[src/rtl/pc_fetch_unit_pkg.sv]
// Shared types and defaults for the PC / instruction-fetch sequencer.
package pc_fetch_unit_pkg;

    typedef enum logic [1:0] {
        ST_IDLE = 2'd0,
        ST_REQ  = 2'd1,
        ST_WAIT = 2'd2,
        ST_HALT = 2'd3
    } fetch_state_e;

    localparam logic [7:0] DEF_RESET_PC = 8'h00;
    localparam logic [7:0] DEF_PC_STEP  = 8'h04;
    localparam int         DEF_IW       = 32;

endpackage

[src/rtl/pc_fetch_unit_if.sv]
// Bundle of the fetch unit's control, adder, imem and decode-side signals.
interface pc_fetch_unit_if #(
    parameter int IW = 32
);
    logic          en;
    logic          halt;
    logic [7:0]    pc_out;
    logic [7:0]    pc_step;
    logic [7:0]    pc_sum;
    logic          branch_valid;
    logic [7:0]    branch_target;
    logic          imem_req;
    logic          imem_ack;
    logic [IW-1:0] imem_data;
    logic          instr_valid;
    logic [IW-1:0] instr;
    logic [7:0]    instr_pc;
    logic          instr_ready;

    modport master (
        input  en, halt, pc_sum, branch_valid, branch_target,
               imem_ack, imem_data, instr_ready,
        output pc_out, pc_step, imem_req, instr_valid, instr, instr_pc
    );

    modport slave (
        output en, halt, pc_sum, branch_valid, branch_target,
               imem_ack, imem_data, instr_ready,
        input  pc_out, pc_step, imem_req, instr_valid, instr, instr_pc
    );
endinterface

[src/rtl/pc_fetch_unit.sv]
// PC register, fetch FSM and one-entry instruction buffer. The PC adder
// lives outside; this block drives its operands and registers its sum.
module pc_fetch_unit
    import pc_fetch_unit_pkg::*;
#(
    parameter logic [7:0] RESET_PC = DEF_RESET_PC,
    parameter logic [7:0] PC_STEP  = DEF_PC_STEP,
    parameter int         IW       = DEF_IW
) (
    input logic             clk,
    input logic             reset,
    pc_fetch_unit_if.master bus
);

    fetch_state_e  state_q;
    logic [7:0]    pc_q;
    logic          instr_valid_q;
    logic [IW-1:0] instr_q;
    logic [7:0]    instr_pc_q;

    logic slot_free;
    logic ack_hon;
    logic consume;

    // Request is combinational so a reset or a full buffer withdraws it at once.
    assign slot_free    = !instr_valid_q || bus.instr_ready;
    assign bus.imem_req = (state_q == ST_REQ) && slot_free;
    assign ack_hon      = bus.imem_req && bus.imem_ack;
    assign consume      = instr_valid_q && bus.instr_ready;

    assign bus.pc_out      = pc_q;
    assign bus.pc_step     = PC_STEP;
    assign bus.instr_valid = instr_valid_q;
    assign bus.instr       = instr_q;
    assign bus.instr_pc    = instr_pc_q;

    // NOTE: non-blocking assignments only; later assignments in the block
    // override the consume default when a reload or flush happens.
    always_ff @(posedge clk or posedge reset) begin
        if (reset) begin
            state_q       <= ST_IDLE;
            pc_q          <= RESET_PC;
            instr_valid_q <= 1'b0;
            instr_q       <= '0;
            instr_pc_q    <= '0;
        end else begin
            if (consume) instr_valid_q <= 1'b0;

            if (bus.halt || state_q == ST_HALT) begin
                state_q <= ST_HALT;
            end else if (bus.branch_valid) begin
                pc_q          <= bus.branch_target;
                instr_valid_q <= 1'b0;
                state_q       <= bus.en ? ST_REQ : ST_IDLE;
            end else begin
                unique case (state_q)
                    ST_IDLE: if (bus.en) state_q <= ST_REQ;
                    ST_REQ: begin
                        if (ack_hon) begin
                            instr_q       <= bus.imem_data;
                            instr_pc_q    <= pc_q;
                            instr_valid_q <= 1'b1;
                            pc_q          <= bus.pc_sum;
                            state_q       <= bus.en ? ST_REQ : ST_IDLE;
                        end else if (!slot_free) begin
                            state_q <= ST_WAIT;
                        end
                    end
                    ST_WAIT: if (slot_free) state_q <= bus.en ? ST_REQ : ST_IDLE;
                    default: state_q <= ST_HALT;
                endcase
            end
        end
    end

endmodule
[src/flat_wrapper.sv]
// flat-port wrapper written by rule: the top's interface ports become plain ports
module pc_fetch_unit_flat import pc_fetch_unit_pkg::*;
#(
    parameter logic [7:0] RESET_PC = DEF_RESET_PC,
    parameter logic [7:0] PC_STEP  = DEF_PC_STEP,
    parameter int         IW       = DEF_IW
)
  (clk, reset, bus_en, bus_halt, bus_pc_sum, bus_branch_valid, bus_branch_target, bus_imem_ack, bus_imem_data, bus_instr_ready, bus_pc_out, bus_pc_step, bus_imem_req, bus_instr_valid, bus_instr, bus_instr_pc);
  pc_fetch_unit_if #(.IW(IW)) bus_i ();
  input logic clk;
  input logic reset;
  input wire logic [$bits(bus_i.en)-1:0] bus_en;
  input wire logic [$bits(bus_i.halt)-1:0] bus_halt;
  input wire logic [$bits(bus_i.pc_sum)-1:0] bus_pc_sum;
  input wire logic [$bits(bus_i.branch_valid)-1:0] bus_branch_valid;
  input wire logic [$bits(bus_i.branch_target)-1:0] bus_branch_target;
  input wire logic [$bits(bus_i.imem_ack)-1:0] bus_imem_ack;
  input wire logic [$bits(bus_i.imem_data)-1:0] bus_imem_data;
  input wire logic [$bits(bus_i.instr_ready)-1:0] bus_instr_ready;
  output wire logic [$bits(bus_i.pc_out)-1:0] bus_pc_out;
  output wire logic [$bits(bus_i.pc_step)-1:0] bus_pc_step;
  output wire logic [$bits(bus_i.imem_req)-1:0] bus_imem_req;
  output wire logic [$bits(bus_i.instr_valid)-1:0] bus_instr_valid;
  output wire logic [$bits(bus_i.instr)-1:0] bus_instr;
  output wire logic [$bits(bus_i.instr_pc)-1:0] bus_instr_pc;
  assign bus_i.en = bus_en;
  assign bus_i.halt = bus_halt;
  assign bus_i.pc_sum = bus_pc_sum;
  assign bus_i.branch_valid = bus_branch_valid;
  assign bus_i.branch_target = bus_branch_target;
  assign bus_i.imem_ack = bus_imem_ack;
  assign bus_i.imem_data = bus_imem_data;
  assign bus_i.instr_ready = bus_instr_ready;
  assign bus_pc_out = bus_i.pc_out;
  assign bus_pc_step = bus_i.pc_step;
  assign bus_imem_req = bus_i.imem_req;
  assign bus_instr_valid = bus_i.instr_valid;
  assign bus_instr = bus_i.instr;
  assign bus_instr_pc = bus_i.instr_pc;
  pc_fetch_unit #(.RESET_PC(RESET_PC), .PC_STEP(PC_STEP), .IW(IW)) u_core (.clk(clk), .reset(reset), .bus(bus_i));
endmodule
[config.mk]
export PLATFORM = ihp-sg13g2
export DESIGN_NAME = pc_fetch_unit_flat
export DESIGN_NICKNAME = d
export VERILOG_FILES = /design/src/rtl/pc_fetch_unit_pkg.sv /design/src/rtl/pc_fetch_unit_if.sv /design/src/rtl/pc_fetch_unit.sv /design/src/flat_wrapper.sv
export SDC_FILE = /design/constraint.sdc
export NUM_CORES = 1
export LEC_CHECK = 0
export ABC_AREA = 1
export BUFFER_PORTS_ARGS = -buffer_cell sg13g2_buf_2
export CAP_MARGIN = 30
export CORE_MARGIN = 20
export CORE_UTILIZATION = 30
export DETAILED_ROUTE_END_ITERATION = 8
export GPL_TIMING_DRIVEN = 0
export SYNTH_ARGS = -nofsm -noshare
export SYNTH_HDL_FRONTEND = slang
export SYNTH_SLANG_ARGS = --single-unit
[constraint.sdc]
create_clock -name clk -period 5.01 [get_ports clk]
set_clock_uncertainty 0.2 [all_clocks]
set_input_delay 1.002 -clock clk [delete_from_list [all_inputs] [get_ports clk]]
set_output_delay 1.002 -clock clk [all_outputs]
set_load 0.05 [all_outputs]
==> flow_metrics.tcl <==
set metrics [dict create \
    cp-end-kind "output port" \
    cts_sinks 51 \
    yosys.area_share.simple_pct 7.84 \
    ios 113 \
    grt_start_max_net_pins 9 \
    yosysWarningCount 1 \
    rrSetupSlack_ps 3490 \
    grt_usage_pct 5.33 \
    tightest_slew_ps 256 \
    drv_fanout 0 \
    final_cell_mix "buf_2, dfrbpq_1, mux2_1, buf_1, o21ai_1" \
    routed_wl_um 9330 \
    avgSynthCellArea_um2 23.2 \
    cp-start-kind "primary input" \
    synth_comb_area_leader "multiplexers" \
    grt_pass1_wl_um 13900 \
    initial_utilization_pct 31.0 \
    syn-cell-area_um2 4100 \
    tap_cells 0 \
    cts_root_buf "buf_4" \
    tns_ps 0 \
    antenna_left 0 \
    cts_buffer_depth 2 \
    dr_total_vias 1629 \
    slew_viol_final 0 \
    antenna_found_initial 0 \
    max_freq_mhz 383 \
    setup_viol 0 \
    grt_pass1_vias 1847 \
    synth_cells 177 \
    hold_end "u_core.bus.pc_out[2]" \
    area_growth_pct 30.6 \
    relSlewSlack_pct 89.8 \
    min_path_type "register to register" \
    post-cts-setup-buffers 0 \
    layout_commonest_cell "buf_2" \
    numCtsBuffers 9 \
    vias_per_cell 5.16 \
    yosys.area.top_type "dfrbpq_1" \
    ys_seq_elements 51 \
    insertion_delay_ps 240 \
    wl_per_cell_um 29.5 \
    timing.final.crit_share_pct 52.2 \
    hold_buffers 0 \
    die_y_um 157 \
    die_x_um 157 \
    ys_top_cells_by_area "dfrbpq_1, mux2_1, buf_16, o21ai_1, nand2_1" \
    clkTransAtPathRegs_ps 50 \
    hp-start "u_core.bus.pc_out[2]" \
    worst_slack_ps 2400 \
    place_congestion 0.522 \
    core_um2 13200 \
    powerDensity_nw_per_um2 139 \
    dp_slack_ps 2400 \
    p_total_uw 742 \
    reg2reg_depth 8 \
    synth_seq_area_share_pct 61.0 \
    synth_top_area_share_pct 61.0 \
    io_buffers 104 \
    rsz0062_at_grt "false" \
    cts_resized 0 \
    drive_gt1_share_pct 39.9 \
    cap_violations 0 \
    p_leak_nw 525 \
    rr_startpoint "u_core.state_q[1]" \
    firstDrtPassIters 4 \
    htreeDepth 3 \
    cts_tree "built" \
    drc 0 \
    hpwl_um 7680 \
    crit_fanout 6 \
    path_class "primary input to output port" \
    drtIter0Drc 34 \
    layout.nets 368 \
    reg2reg_to "u_core.bus.instr_pc[2]" \
    overflow 0 \
    synth_cell_type_count 19 \
    antenna_cells 0 \
    dieArea_um2 24600 \
    min_period_ps 2610 \
    synth_xor_xnor_area_share_pct 0 \
    hold_path_depth 2 \
    cp.arrival_ps 1410 \
    synth_compound_area_share_pct 5.13 \
    synthMuxAreaShare_pct 17.7 \
    rows 30 \
    irDropWorstVdd_mv 1.22 \
    required_ps 3810 \
    finalHoldViolCount 0 \
    run_status "completed" \
]
-- per-layer routing --
layer / global-route usage (%) / part of all wire (%) / vias to the layer above / wire [um]
Metal1: - / - / 895 / -
Metal2: 13.5 / 56 / 728 / 5230
Metal3: 8.39 / 44 / 6 / 4090
Metal4: 0 / 0.16 / 0 / 15
Metal5: 0 / 0 / - / 0
-- metrics by stage --
stage          hold slack [ps]  std cells  area, um^2  util [%]
2_1_floorplan              116        183        4140         -
3_3_place_gp              93.1        287        5090      38.4
3_5_place_dp              95.6        302        5190      39.3
4_1_cts                    111        316        5350      40.5
5_1_grt                    126        316        5350      40.5
6_report                   111        316        5350      40.5
-- report_power, final --
group	internal [mW]	switching, mW
clock network	0.0693	0.0928
logic	0.0152	0.0191
registers	0.545	0
-- registers in the layout, summed over array words and instances (netlist names) --
signal                  count
u_core.state_q              2
u_core.bus.pc_out           8
u_core.bus.instr           32
u_core.bus.instr_pc         8
u_core.bus.instr_valid      1
-- layout make-up --
class / count / area (um^2)
fillers: 822 / 7870
flip-flops and latches: 51 / 2500
multi-input cells: 100 / 1260
repair buffers: 119 / 1050
plain buffers: 16 / 285
clock buffers: 9 / 131
tie cells: 8 / 58.1
inverters: 8 / 43.5
clock inverters: 5 / 27.2
-- worst max-delay path by stage --
stage	to	start	cells past startpoint	slack (ps)
after floorplan	bus_imem_req	bus_instr_ready	4	2490
after global placement	u_core.bus.instr_pc[5]	reset	2	2290
after detailed placement	bus_imem_req	bus_instr_ready	6	2400
after CTS	bus_imem_req	bus_instr_ready	6	2390
after global routing	bus_imem_req	bus_instr_ready	6	2370
final	bus_imem_req	bus_instr_ready	6	2400
-- cell usage after synthesis --
cell type and n:
dfrbpq_1 51, mux2_1 40, o21ai_1 19, nand2_1 16, buf_1 9, nand2b_1 9
inv_1 8, buf_16 4, nand3_1 4, a21oi_1 3, buf_4 2, nand2_2 2
nand2b_2 2, nor2_1 2, nor2_2 2, a22oi_1 1, buf_2 1, tiehi 1
tielo 1
-- critical path, stage by stage --
cell and delay, ps:
buf_2 60, inv_1 30, nand2_2 90, inv_1 60, nor2_2 40, buf_2 130
-- cells by family (layout without fill, tap and decap cells) --
group / count (synthesis) / count (layout)
flops: 51 / 51
mux: 40 / 40
other cells: 2 / 8
buf+inv: 24 / 157
compound gates: 23 / 23
simple gates: 37 / 37
Note: power is estimated with default switching activity, not from simulation.
